`src/rtl/player_motion_controller_if.sv`:
```
// Interface bundling the frame/control inputs and sprite-state outputs
// of the player motion controller: master drives controls, slave is the controller.
interface player_motion_controller_if #(
    parameter int COORD_W = 11,
    parameter int SPD_W   = 3
);
    logic                      frame_start;
    logic                      left_pressed;
    logic                      right_pressed;
    logic                      gas_pressed;
    logic                      collision;
    logic [0:4][0:COORD_W-1]   player_state;
    logic [SPD_W-1:0]          speed;
    logic                      dying;
    logic                      invulnerable;

    modport master (
        output frame_start, left_pressed, right_pressed, gas_pressed, collision,
        input  player_state, speed, dying, invulnerable
    );

    modport slave (
        input  frame_start, left_pressed, right_pressed, gas_pressed, collision,
        output player_state, speed, dying, invulnerable
    );
endinterface

```
`src/rtl/player_motion_controller.sv`:
```
// Per-frame player car motion, speed and death/respawn sequencing.
// Ports: clk, resetN (async low); bus (slave): frame_start, left/right/gas_pressed,
// collision in; player_state {img,x,y,w,h}, speed, dying, invulnerable out.
// Option macro PLAYER_RESPAWN_BLINK_EN: adds blinking invulnerable RESPAWN state.
module player_motion_controller #(
    parameter int COORD_W        = 11,
    parameter int X_MIN          = 242,
    parameter int X_MAX          = 484,
    parameter int X_START        = 256,
    parameter int Y_START        = 380,
    parameter int CAR_W          = 32,
    parameter int CAR_H          = 36,
    parameter int DEATH_W        = 64,
    parameter int DEATH_H        = 64,
    parameter int DEATH_IMG_BASE = 99,
    parameter int DEATH_FRAMES   = 12,
    parameter int FRAMES_PER_IMG = 16,
    parameter int MAX_SPEED      = 7,
    parameter int ACCEL_DIV      = 8,
    parameter int RESPAWN_FRAMES = 120
) (
    input  logic clk,
    input  logic resetN,
    player_motion_controller_if.slave bus
);
    localparam int SPD_W     = $clog2(MAX_SPEED + 1);
    localparam int DEATH_LEN = DEATH_FRAMES * FRAMES_PER_IMG;
    localparam int ANIM_W    = (DEATH_LEN > 1) ? $clog2(DEATH_LEN) : 1;
    localparam int ACC_W     = (ACCEL_DIV > 1) ? $clog2(ACCEL_DIV) : 1;

    typedef logic [COORD_W-1:0] coord_t;
    typedef logic [COORD_W:0]   coord_e_t;
    typedef logic [SPD_W-1:0]   spd_t;
    typedef logic [ACC_W-1:0]   acc_t;
    typedef logic [ANIM_W-1:0]  anim_t;

    localparam coord_t   XMIN_C    = coord_t'(X_MIN);
    localparam coord_e_t XMAX_C    = coord_e_t'(X_MAX);
    localparam coord_e_t CARW_E    = coord_e_t'(CAR_W);
    localparam coord_t   XSTART_C  = coord_t'(X_START);
    localparam coord_t   CARW_C    = coord_t'(CAR_W);
    localparam coord_t   CARH_C    = coord_t'(CAR_H);
    localparam coord_t   DW_C      = coord_t'(DEATH_W);
    localparam coord_t   DH_C      = coord_t'(DEATH_H);
    localparam coord_t   DBASE_C   = coord_t'(DEATH_IMG_BASE);
    localparam spd_t     SPDMAX_C  = spd_t'(MAX_SPEED);
    localparam acc_t     ACCLAST_C = acc_t'(ACCEL_DIV - 1);
    localparam anim_t    ANIMLAST_C = anim_t'(DEATH_LEN - 1);

    typedef enum logic [1:0] {ST_ALIVE, ST_DYING, ST_RESPAWN} state_e;

    state_e state_q;
    coord_t x_q, img_q, w_q, h_q;
    spd_t   spd_q;
    acc_t   acc_q;
    anim_t  anim_q;
    logic   coll_q;
    logic   dying_q;

    logic     steer_r, steer_l, wall_hit;
    coord_e_t x_end;
    coord_t   x_d, img_anim;
    spd_t     spd_d;
    acc_t     acc_d;
    anim_t    anim_d;

    assign steer_r  = bus.right_pressed & ~bus.left_pressed;
    assign steer_l  = bus.left_pressed & ~bus.right_pressed;
    // One extra bit so x+CAR_W never wraps.
    assign x_end    = {1'b0, x_q} + CARW_E;
    assign wall_hit = (steer_r && x_end == XMAX_C) || (steer_l && x_q == XMIN_C);
    assign anim_d   = anim_q + anim_t'(1);
    assign img_anim = coord_t'(DEATH_IMG_BASE + int'(anim_d) / FRAMES_PER_IMG);

    // Move and speed step shared by ALIVE and RESPAWN.
    always_comb begin
        x_d   = x_q;
        spd_d = spd_q;
        acc_d = acc_q + acc_t'(1);
        if (steer_r && x_end < XMAX_C) begin
            x_d = x_q + coord_t'(1);
        end else if (steer_l && x_q > XMIN_C) begin
            x_d = x_q - coord_t'(1);
        end
        if (acc_q == ACCLAST_C) begin
            acc_d = '0;
            if (bus.gas_pressed && spd_q < SPDMAX_C) begin
                spd_d = spd_q + spd_t'(1);
            end else if (!bus.gas_pressed && spd_q != '0) begin
                spd_d = spd_q - spd_t'(1);
            end
        end
    end

`ifdef PLAYER_RESPAWN_BLINK_EN
    localparam int RESP_W = ($clog2(RESPAWN_FRAMES) > 4) ? $clog2(RESPAWN_FRAMES) : 4;
    typedef logic [RESP_W-1:0] resp_t;
    localparam resp_t RESPLAST_C = resp_t'(RESPAWN_FRAMES - 1);
    resp_t resp_q, resp_d;
    logic  inv_q;
    assign resp_d = resp_q + resp_t'(1);
`endif

    always_ff @(posedge clk or negedge resetN) begin
        if (!resetN) begin
            state_q <= ST_ALIVE;
            x_q     <= XSTART_C;
            img_q   <= '0;
            w_q     <= CARW_C;
            h_q     <= CARH_C;
            spd_q   <= '0;
            acc_q   <= '0;
            anim_q  <= '0;
            coll_q  <= 1'b0;
            dying_q <= 1'b0;
`ifdef PLAYER_RESPAWN_BLINK_EN
            resp_q  <= '0;
            inv_q   <= 1'b0;
`endif
        end else if (!bus.frame_start) begin
            if (state_q == ST_ALIVE && bus.collision) coll_q <= 1'b1;
        end else begin
            unique case (state_q)
                ST_ALIVE, ST_RESPAWN: begin
                    if (wall_hit || (state_q == ST_ALIVE && coll_q)) begin
                        state_q <= ST_DYING;
                        dying_q <= 1'b1;
                        anim_q  <= '0;
                        spd_q   <= '0;
                        acc_q   <= '0;
                        coll_q  <= 1'b0;
                        img_q   <= DBASE_C;
                        w_q     <= DW_C;
                        h_q     <= DH_C;
`ifdef PLAYER_RESPAWN_BLINK_EN
                        inv_q   <= 1'b0;
                        resp_q  <= '0;
`endif
                    end else begin
                        x_q    <= x_d;
                        spd_q  <= spd_d;
                        acc_q  <= acc_d;
                        // A collision on the frame_start cycle itself is kept for next frame.
                        coll_q <= (state_q == ST_ALIVE) && bus.collision;
`ifdef PLAYER_RESPAWN_BLINK_EN
                        if (state_q == ST_RESPAWN) begin
                            if (resp_q == RESPLAST_C) begin
                                state_q <= ST_ALIVE;
                                inv_q   <= 1'b0;
                                resp_q  <= '0;
                                img_q   <= '0;
                            end else begin
                                resp_q <= resp_d;
                                // Odd 8-frame periods show the transparent image.
                                img_q  <= resp_d[3] ? '1 : '0;
                            end
                        end
`endif
                    end
                end
                ST_DYING: begin
                    if (anim_q == ANIMLAST_C) begin
                        x_q     <= XSTART_C;
                        img_q   <= '0;
                        w_q     <= CARW_C;
                        h_q     <= CARH_C;
                        anim_q  <= '0;
                        dying_q <= 1'b0;
`ifdef PLAYER_RESPAWN_BLINK_EN
                        state_q <= ST_RESPAWN;
                        inv_q   <= 1'b1;
                        resp_q  <= '0;
`else
                        state_q <= ST_ALIVE;
`endif
                    end else begin
                        anim_q <= anim_d;
                        img_q  <= img_anim;
                    end
                end
                default: state_q <= ST_ALIVE;
            endcase
        end
    end

    assign bus.player_state[0] = img_q;
    assign bus.player_state[1] = x_q;
    assign bus.player_state[2] = coord_t'(Y_START);
    assign bus.player_state[3] = w_q;
    assign bus.player_state[4] = h_q;
    assign bus.speed           = spd_q;
    assign bus.dying           = dying_q;
`ifdef PLAYER_RESPAWN_BLINK_EN
    assign bus.invulnerable    = inv_q;
`else
    // No RESPAWN state here; the compare only keeps RESPAWN_FRAMES referenced.
    assign bus.invulnerable    = 1'b0 & (RESPAWN_FRAMES < 0);
`endif
endmodule
```
`src/flat_wrapper.sv`:
```
// flat-port wrapper written by rule: the top's interface ports become plain ports
module player_motion_controller_flat 
#(
    parameter int COORD_W        = 11,
    parameter int X_MIN          = 242,
    parameter int X_MAX          = 484,
    parameter int X_START        = 256,
    parameter int Y_START        = 380,
    parameter int CAR_W          = 32,
    parameter int CAR_H          = 36,
    parameter int DEATH_W        = 64,
    parameter int DEATH_H        = 64,
    parameter int DEATH_IMG_BASE = 99,
    parameter int DEATH_FRAMES   = 12,
    parameter int FRAMES_PER_IMG = 16,
    parameter int MAX_SPEED      = 7,
    parameter int ACCEL_DIV      = 8,
    parameter int RESPAWN_FRAMES = 120
)
  (clk, resetN, bus_frame_start, bus_left_pressed, bus_right_pressed, bus_gas_pressed, bus_collision, bus_player_state, bus_speed, bus_dying, bus_invulnerable);
  player_motion_controller_if #(.COORD_W(COORD_W)) bus_i ();
  input  logic clk;
  input  logic resetN;
  input wire logic [$bits(bus_i.frame_start)-1:0] bus_frame_start;
  input wire logic [$bits(bus_i.left_pressed)-1:0] bus_left_pressed;
  input wire logic [$bits(bus_i.right_pressed)-1:0] bus_right_pressed;
  input wire logic [$bits(bus_i.gas_pressed)-1:0] bus_gas_pressed;
  input wire logic [$bits(bus_i.collision)-1:0] bus_collision;
  output wire logic [$bits(bus_i.player_state)-1:0] bus_player_state;
  output wire logic [$bits(bus_i.speed)-1:0] bus_speed;
  output wire logic [$bits(bus_i.dying)-1:0] bus_dying;
  output wire logic [$bits(bus_i.invulnerable)-1:0] bus_invulnerable;
  assign bus_i.frame_start = bus_frame_start;
  assign bus_i.left_pressed = bus_left_pressed;
  assign bus_i.right_pressed = bus_right_pressed;
  assign bus_i.gas_pressed = bus_gas_pressed;
  assign bus_i.collision = bus_collision;
  assign bus_player_state = bus_i.player_state;
  assign bus_speed = bus_i.speed;
  assign bus_dying = bus_i.dying;
  assign bus_invulnerable = bus_i.invulnerable;
  player_motion_controller #(.COORD_W(COORD_W), .X_MIN(X_MIN), .X_MAX(X_MAX), .X_START(X_START), .Y_START(Y_START), .CAR_W(CAR_W), .CAR_H(CAR_H), .DEATH_W(DEATH_W), .DEATH_H(DEATH_H), .DEATH_IMG_BASE(DEATH_IMG_BASE), .DEATH_FRAMES(DEATH_FRAMES), .FRAMES_PER_IMG(FRAMES_PER_IMG), .MAX_SPEED(MAX_SPEED), .ACCEL_DIV(ACCEL_DIV), .RESPAWN_FRAMES(RESPAWN_FRAMES)) u_core (.clk(clk), .resetN(resetN), .bus(bus_i));
endmodule
```
`config.mk`:
```
export PLATFORM = asap7
export DESIGN_NAME = player_motion_controller_flat
export DESIGN_NICKNAME = d
export VERILOG_FILES = /design/src/rtl/player_motion_controller_if.sv /design/src/rtl/player_motion_controller.sv /design/src/flat_wrapper.sv
export SDC_FILE = /design/constraint.sdc
export NUM_CORES = 1
export LEC_CHECK = 0
export BUFFER_PORTS_ARGS = -buffer_cell BUFx2_ASAP7_75t_R
export CAP_MARGIN = 5
export CORE_MARGIN = 2
export CORE_UTILIZATION = 50
export CORNER = TC
export DETAILED_ROUTE_END_ITERATION = 10
export GPL_ROUTABILITY_DRIVEN = 0
export PLACE_DENSITY = 0.73
export SLEW_MARGIN = 15
export SYNTH_ARGS = -nofsm -noshare
export SYNTH_HDL_FRONTEND = slang
export SYNTH_SLANG_ARGS = --single-unit
```
`constraint.sdc`:
```
# times in ps, capacitances in fF
create_clock -name clk -period 1015 [get_ports clk]
set_input_delay 50.75 -clock clk [delete_from_list [all_inputs] [get_ports clk]]
set_output_delay 50.75 -clock clk [all_outputs]
set_load 1 [all_outputs]
```
==> Word level (Yosys, flattened, before mapping) <==
Cells that the tools add are included.
{ "totals": {"regBits": 62, "latch_bits": 0, "mem_bits_rw": 0, "mem_bits_ro": 0, "elab_cells": 93, "mem_count": 0} }
{ "op_classes": {"add_sub_neg": 8, "multipliers": 0, "n_div": 0, "n_lt_le_gt_ge": 3, "n_eq_ne": 11, "shift": 0, "n_mux": 32, "n_bitwise": 4, "reduce_logical": 25} }
{ "ops": {"columns": ["cell", "count"], "rows": [
  ["$mux W11", 9],
  ["$pmux W11 S2", 4],
  ["$mux W3", 6],
  ["$mux W8", 2],
  ["$pmux W8 S2", 1],
  ["$add A11 B6 Y12 const B", 1],
  ["$eq A12 B9 Y1 const B", 1],
  ["$lt A12 B9 Y1 const B", 1],
  ["$add A11 B1 Y11 const B", 1],
  ["$eq A11 B8 Y1 const B", 1],
  ["$gt A11 B8 Y1 const B", 1],
  ["$sub A11 B1 Y11 const B", 1],
  ["$add A7 B4 Y8 const A", 1],
  ["$add A8 B1 Y8 const B", 1],
  ["$eq A8 B8 Y1 const B", 1],
  ["$logic_and A1 B1 Y1", 8],
  ["$reduce_and A4 Y1", 2],
  ["$add A3 B1 Y3 const B", 2],
  ["$mux W1", 6],
  ["$ne A2 B1 Y1 const B", 3],
  ["$reduce_and A3 Y1", 2],
  ["$reduce_bool A2 Y1", 3],
  ["$reduce_bool A3 Y1", 2],
  ["$reduce_and A5 Y1", 1],
  ["17 further kinds", 22]
]} }

==> Logic depth before layout (Yosys ltp) <==
Gate-level depths: netlist of the first run.
{ "depth": {"ltp_word": 8, "ltp_mapped": 12, "ltp_nobuf": 10} }

==> Least setup slack after synthesis of the first run <==
OpenSTA, ideal clock, no wires.
{ "synth_timing": {"path_type": "reg-to-reg", "start": "register u_core.x_q[3]", "end": "register u_core.x_q[6]", "setup_ps": 21.3, "t_arrival_ps": 370.9, "required_ps": 993.7, "slack_ps": 622.8, "path_stages_with_launch": 12, "period_less_slack_ps": 392.2, "path_cell_list": "DFFASRHQNx1 AND4x1 OR4x1 BUFx6f NAND2x2 FAx1 OR3x1 INVx1 AND4x1 AO21x1 AND3x1 AO221x1"} }
{ "synth_via": {"elab_chain_cells": 7, "word_cells_on_any_way": 20, "classes_between": "add/sub (3); order compare (2); eq/ne (4); mux (4); reduce/logical (7)"} }
{ "synth_rtl": {"columns": ["element", "line_no", "text"], "rows": [
  ["start, declared", "player_motion_controller.sv:53", "coord_t x_q, img_q, w_q, h_q;"],
  ["start signal, assigned", "player_motion_controller.sv:107", "x_q <= XSTART_C;"],
  ["start signal, assigned", "player_motion_controller.sv:140", "x_q <= x_d;"],
  ["start signal, assigned", "player_motion_controller.sv:163", "x_q <= XSTART_C;"],
  ["parallel branches: the longest is 7 deep, another holds $add A11 B6 Y12", null, null]
]} }
Parallel ways; which one is timed is not known. The select of a mux whose other input is x is not followed.
A chain may end at the register's enable or synchronous reset.

==> Worst setup path in the final report of the first run <==
{ "layout_timing": {"start": "register u_core.x_q[5]", "end": "register u_core.x_q[6]"} }
Same word-level chain as after synthesis.

==> results of run 1 <==
==> placed cells by master (no fill, tap or decap), types with 3 or more instances in the layout <==
master        n
AND2x2        6
AND3x1       23
AND4x1        9
AND5x1        7
AO21x1       20
AO221x1       5
AO22x1        3
AO32x1       10
AOI21x1       3
BUFx2        39
DFFASRHQNx1  34
INVx1        37
NAND2x1      12
NOR2x1       16
OA211x2       3
OA21x2        5
OAI21x1      12
OR2x2         3
OR3x1         5
OR4x1         6
TIEHIx1      40
TIELOx1      27
XNOR2x2       5
==> cell families after synthesis <==
kind of cell             count (synthesis)  synth area share (%)
buffers and inverters                   93                  16.7
AND/OR/NAND/NOR                         91                  24.0
AO/OA/AOI/OAI                           65                  19.9
flip-flops                              34                  35.4
XOR/XNOR                                 6                  2.64
adder cells (fa/ha/maj)                  2                  1.12
other                                    2                 0.240
==> metal layers <==
layer | vias up | GRT usage [%]
M1 | 1001 | -
M2 | 1464 | 11.6
M3 | 189 | 11.2
M4 | 41 | 2.59
M5 | 0 | 0.983
M6 | 0 | 0
M7 | - | 0
==> metrics by stage <==
step           worst slack [ps]  cells  utilization (%)
5_1_grt                     551    406             56.2
2_1_floorplan               623    358                -
3_5_place_dp                572    398             55.1
3_3_place_gp                582    398             55.1
4_1_cts                     571    406             56.2
6_report                    566    406             56.2
==> state kept, by name, indices dropped and copies added, names as in the netlist <==
signal / cells
u_core.acc_q: 3
u_core.anim_q: 8
u_core.bus.speed: 3
u_core.coll_q: 1
u_core.img_q: 6
u_core.state_q: 1
u_core.w_q: 1
u_core.x_q: 11
==> critical path, cell delays in order (launching register included) <==
cell and delay, ps:
DFFASRHQNx1 95, AND4x1 34, OR4x1 61, NAND2x2 40, FAx1 42, OR3x1 42, INVx1 17, AND4x1 33
AO21x1 21, AND3x1 26, AO221x1 21
==> power by group through the flow <==
stage          registers, uW  logic [uW]  clock network [uW]
2_1_floorplan           43.9        34.8                   0
3_3_place_gp            46.5        36.1                   0
3_5_place_dp            46.5        36.4                   0
4_1_cts                 45.5        36.5                27.0
5_1_grt                 46.1        38.5                28.4
6_report                45.5        36.4                26.5
==> final cells by class <==
cell class              instances  area [sq um]
tie cells                      67          2.93
repair buffers                 33          2.41
inverters                      38          1.68
multi-input cells             164          17.4
clock buffers                   8         0.816
fillers                       417          31.1
flip-flops and latches         34          12.9
well taps                      62          1.81
==> worst paths after layout <==
path                       cells past startpoint              end       startpoint
min reg2reg                                    1  u_core.img_q[4]  u_core.img_q[4]
max reg2reg                                   10    u_core.x_q[6]    u_core.x_q[5]
max                                           10    u_core.x_q[6]    u_core.x_q[5]
max in group asynchronous                      1    u_core.x_q[8]           resetN
min                                            2    u_core.coll_q    bus_collision
min in group asynchronous                      1  u_core.acc_q[2]           resetN
==> results.toml, run 1 <==
[placed_design]
dpl_cell_area_sq_um = 39.1
port-buffer-count = 33
place_hpwl_microns = 557

[grt]
grt_max_degree = 35
overflow = 0
grt_pass1_vias = 2353
grt_usage_pct = 5.44
grt_pass1_wl_microns = 1120

[cts]
cts_root_buf = "BUFx2"
ctsResizeCount = 0
cts_tree = "built"
htreeDepth = 2
holdBufCountCts = 0
cts.sinks = 34
ctsLongestPathBuffers = 2
cts_made_buffers = 5
clkTransAtPathRegs_ps = 31
cts_post_setup_buffers_inserted = 0
insertion_delay_ps = 52

[logic_synthesis]
syn-instance-count = 293
syn_area_sq_um = 36.4
ys_seq_area_share_pct = 35.4
avgSynthCellArea_sq_um = 0.124
ys_async_sr_fraction_pct = 100
ys_types = 36
synth_common_cells = "BUFx2, INVx1, DFFASRHQNx1"
synth-main-ff-cell = "DFFASRHQNx1"
synth.most_common_cell = "BUFx2"
ys_warn_count = 1
synthTopCellsByArea = "DFFASRHQNx1, BUFx2, AND3x1, AO21x1, INVx1"
ys_ff_latch = 34
yosysTopAreaCellShare_pct = 35.4
yosysTopAreaCell = "DFFASRHQNx1"

[timing]
drv_slew = 0
fin_crit_ps = 449
tns_ps = 0
fin_skew_ps = 4.95
rsz0062_at_grt = "false"
hold_viol = 0
timing.final.crit_share_pct = 44.2
setup_viol = 0
slew_headroom_pct = 51.9
hold_slack_ps = 21.0
max_freq_mhz = 2230
worstMarginPinSlew_ps = 154

[detailed_routing]
drt_iter0_markers = 163
vias_per_cell = 6.64
first_pass_iters = 3
m3_wirelength_microns = 351
ant_nets = 0
dr_wl_m4_microns = 85
maxUsedRoutingLayer = "M5"
drt-m2-wl_microns = 258
drc_errors = 0
vias = 2695
wl_per_cell_microns = 1.78
wl_microns = 721

[critical_path]
criticalPathCategory = "register to register"
crit_required_ps = 1051
critPathArrivalTime_ps = 485
cp_max_fo = 11
end_kind = "register"
cp-start-kind = "register"
r2r_setup_slack_ps = 566

[power_and_ir_drop]
power_density_mw_per_mm2 = 2720
p_leak_uw = 0.0289
seqPwrFrac_pct = 42.0
power_switching_uw = 38.3
finalPower_uw = 108
switching_share_pct = 35.3
power_frac_clock_pct = 24.4
ir_drop_uv = 792
p_int_uw = 70.1
p_comb_share_pct = 33.6

[die]
core_area_sq_um = 71.0
ioPinCount = 67
start_util_pct = 51.3
die_w_microns = 12.5
dieArea_sq_um = 157
num_rows = 31
chipHeight_microns = 12.5

[final_layout]
antenna_cells = 0
fin_area_sq_um = 39.9
nets = 352
synthToLayoutAreaGrowth_pct = 9.57
final_layout_size_suffix_gt1_share_pct = 20.3

[status]
status = "finished clean"

[job]
drv_cap = 0

[hold_path]
hold_class = "input port to register"
Power figures use the tool's default switching activity.
==> inputs of run 2 (changes only) <==
- ABC_AREA: not set -> 1
- PLACE_DENSITY: 0.73 -> 0.72
- clock period: 1015 -> 463 ps (I/O delays scaled with it)
==> run 2 against run 1 <==
Synthesized cell count up 11%. Wire length increased by 8.7%. Fmax grew 10%. Largest cell class unchanged.
==> results.toml, run 2 <==
[power_and_ir_drop]
switching_share_pct = 38.3
p_leak_uw = 0.0347
p_comb_share_pct = 36.1
power_density_mw_per_mm2 = 4900
p_int_uw = 136
power_switching_uw = 84.3
ir_drop_uv = 1490
power_frac_clock_pct = 21.6
seqPwrFrac_pct = 42.3
finalPower_uw = 220

[final_layout]
top_register = "u_core.x_q"
fin_cells = 453
nets = 397
layout_commonest_cell = "INVx1"
regArea_sq_um = 12.9
layout_common_cells = "INVx1, TIEHIx1, BUFx2, DFFASRHQNx1, TIELOx1"
antenna_cells = 0
synthToLayoutAreaGrowth_pct = 10.4
multi_input_area_sq_um = 21.2
final_layout_size_suffix_gt1_share_pct = 27.2
fillers = 455
top_regs = "u_core.x_q: 11 flops, u_core.anim_q: 8 flops, u_core.img_q: 6 flops"
largest_register_ffs = 11

[critical_path]
critPathSlowestCell = "DFFASRHQNx1"
critPathBufInv = 1
critPathArrivalTime_ps = 441
critPathMostFrequentCell = "NOR2x1"
cp-startpoint = "u_core.x_q[5]"
cp-start-kind = "register"
endpoint = "u_core.x_q[6]"
cp_top_family = "simple AND/OR/NAND/NOR gates"
crit_required_ps = 497
criticalPathCategory = "register to register"
cp_max_fo = 14
r2r_setup_slack_ps = 56
reg2regPathDepth = 11
crit_chain = "NAND2x1 -> NOR2x1 -> NAND3x1 -> NAND3x2 -> FAx1 -> INVx1 -> OAI21x1 -> NOR2x1 -> AOI21x1 -> XNOR2x2 -> OAI22x1"
r2r-end = "u_core.x_q[6]"
cp.depth = 11
slowest_delay_ps = 105
r2r-start = "u_core.x_q[5]"
end_kind = "register"

[grt]
busiest_layer = "M2"
grtUsagem2_pct = 13.4
grt_usage_pct = 5.75
use_m3_pct = 10.7
grt_max_degree = 35
grt_pass1_vias = 2545
grt_use_m4_pct = 2.62
overflow = 0
grt_pass1_wl_microns = 1280

[die]
chipHeight_microns = 13.0
num_rows = 32
dieArea_sq_um = 169
start_util_pct = 52.5
die_w_microns = 13.0
core_area_sq_um = 77.4
ioPinCount = 67

[timing]
hold_slack_ps = 4.29
fin_crit_ps = 407
slew_headroom_pct = 50.2
setup_viol = 0
max_freq_mhz = 2460
rsz0062_at_grt = "false"
tns_ps = 0
finalWorstSetupSlack_ps = 55.8
worstMarginPinSlew_ps = 159
hold_viol = 0
timing.final.crit_share_pct = 87.9
drv_slew = 0
fin_skew_ps = 5.54

[cts]
insertion_delay_ps = 54
cts_tree = "built"
clkTransAtPathRegs_ps = 36
cts.sinks = 34
cts_root_buf = "BUFx2"
ctsLongestPathBuffers = 2
htreeDepth = 2
cts_made_buffers = 5

[logic_synthesis]
synthTopCellsByArea = "DFFASRHQNx1, BUFx2, XOR2x2, OAI21x1, INVx1"
ys_ff_latch = 34
synth_common_cells = "INVx1, BUFx2, DFFASRHQNx1"
yosysTopAreaCellShare_pct = 31.7
synth_compound_area_share_pct = 21.0
yosysTopAreaCell = "DFFASRHQNx1"
ys_types = 37
ys_seq_area_share_pct = 31.7
ys_async_sr_fraction_pct = 100
synth_adder_area_share_pct = 1.00
ys_warn_count = 1
synth-main-ff-cell = "DFFASRHQNx1"
avgSynthCellArea_sq_um = 0.125
synth_comb_area_leader = "simple AND/OR/NAND/NOR gates"
syn_area_sq_um = 40.7
synth.most_common_cell = "INVx1"
yosys.area_share.simple_pct = 23.0
synth-xor-area-share_pct = 7.10
syn-instance-count = 326

[job]
drv_cap = 0

[placed_design]
port-buffer-count = 33
dp_slack_ps = 61.9
placedCellCount = 444
place_hpwl_microns = 640

[detailed_routing]
ant_nets = 0
drt_iter0_markers = 82
vias = 2697
first_pass_iters = 3
wl_per_cell_microns = 1.73
vias_per_cell = 5.95
drc_errors = 0
wl_microns = 784

[status]
status = "finished clean"

[hold_path]
hold_class = "input port to asynchronous set/reset pin"
## run 2: cell count changes after synthesis, moves of 6 or more
cell	change
XOR2x2	+14
AND3x1	-13
NAND2x1	+12
INVx1	+11
AOI21x1	+10
BUFx2	-8
OAI21x1	+8
OAI22x1	+8
AND4x1	-7
AND2x2	+6
AO21x1	-6
OR4x1	-6
## run 2: layout make-up
class / instances / share of cell area (%)
timing repair buffer: 36 / 5.91
inverter: 58 / 6.17
tie: 67 / 6.53
tap: 64 / 4.16
multi-input combinational: 186 / 47.2
clock inverter: 3 / 0.552
clock buffer: 5 / 0.812
sequential: 34 / 28.7
## run 2: worst min path at each step
| stage | end | slack (ps) | depth (start not counted) |
|---|---|---|---|
| final | u_core.x_q[7] | 4 | 2 |
| after global routing | u_core.anim_q[4] | 2 | 3 |
| after CTS | u_core.anim_q[4] | 4 | 3 |
| after detailed placement | u_core.x_q[3] | 55 | 1 |
| after global placement | u_core.x_q[3] | 55 | 1 |
| after floorplan | u_core.w_q[5] | -4 | 0 |
## run 2: logic make-up after synthesis
group / Yosys count
DFF: 34
xor gates and xnor gates: 18
and+or+nand+nor: 91
other: 2
buffers and inverters: 104
AOI/OAI and AO/OA: 75
adders and majority gates: 2
## run 2: repair_timing
action | CTS | global route
gates resized for setup | 0 | 0
setup buffers | 0 | 0
hold buffers | 1 | 0
endpoints found under the setup margin | 0 | 0
hold endpoints to repair | 32 | 0
## run 2: power by group through the flow
stage / Combinational, uW / Sequential, uW / Clock (uW)
5_1_grt: 84.2 / 93.8 / 51.2
3_5_place_dp: 78.9 / 95.6 / 0
2_1_floorplan: 71.1 / 94.8 / 0
6_report: 79.3 / 93.0 / 47.6
4_1_cts: 79.2 / 93.1 / 48.4
3_3_place_gp: 78.4 / 95.5 / 0
## run 2: routing by layer
layer | wire, microns | vias up
M1 | - | 1055
M4 | 92 | 28
M7 | 0 | -
M3 | 352 | 147
M2 | 314 | 1467
M6 | 0 | 0
M5 | 24 | 0
## run 2: per-stage QoR
stage / util [%] / instance area (sq um)
CTS: 58.0 / 44.9
detailed placement: 57.1 / 44.2
floorplan: - / 43.5
global route: 58.0 / 44.9
finish: 58.0 / 44.9
global placement: 57.1 / 44.2
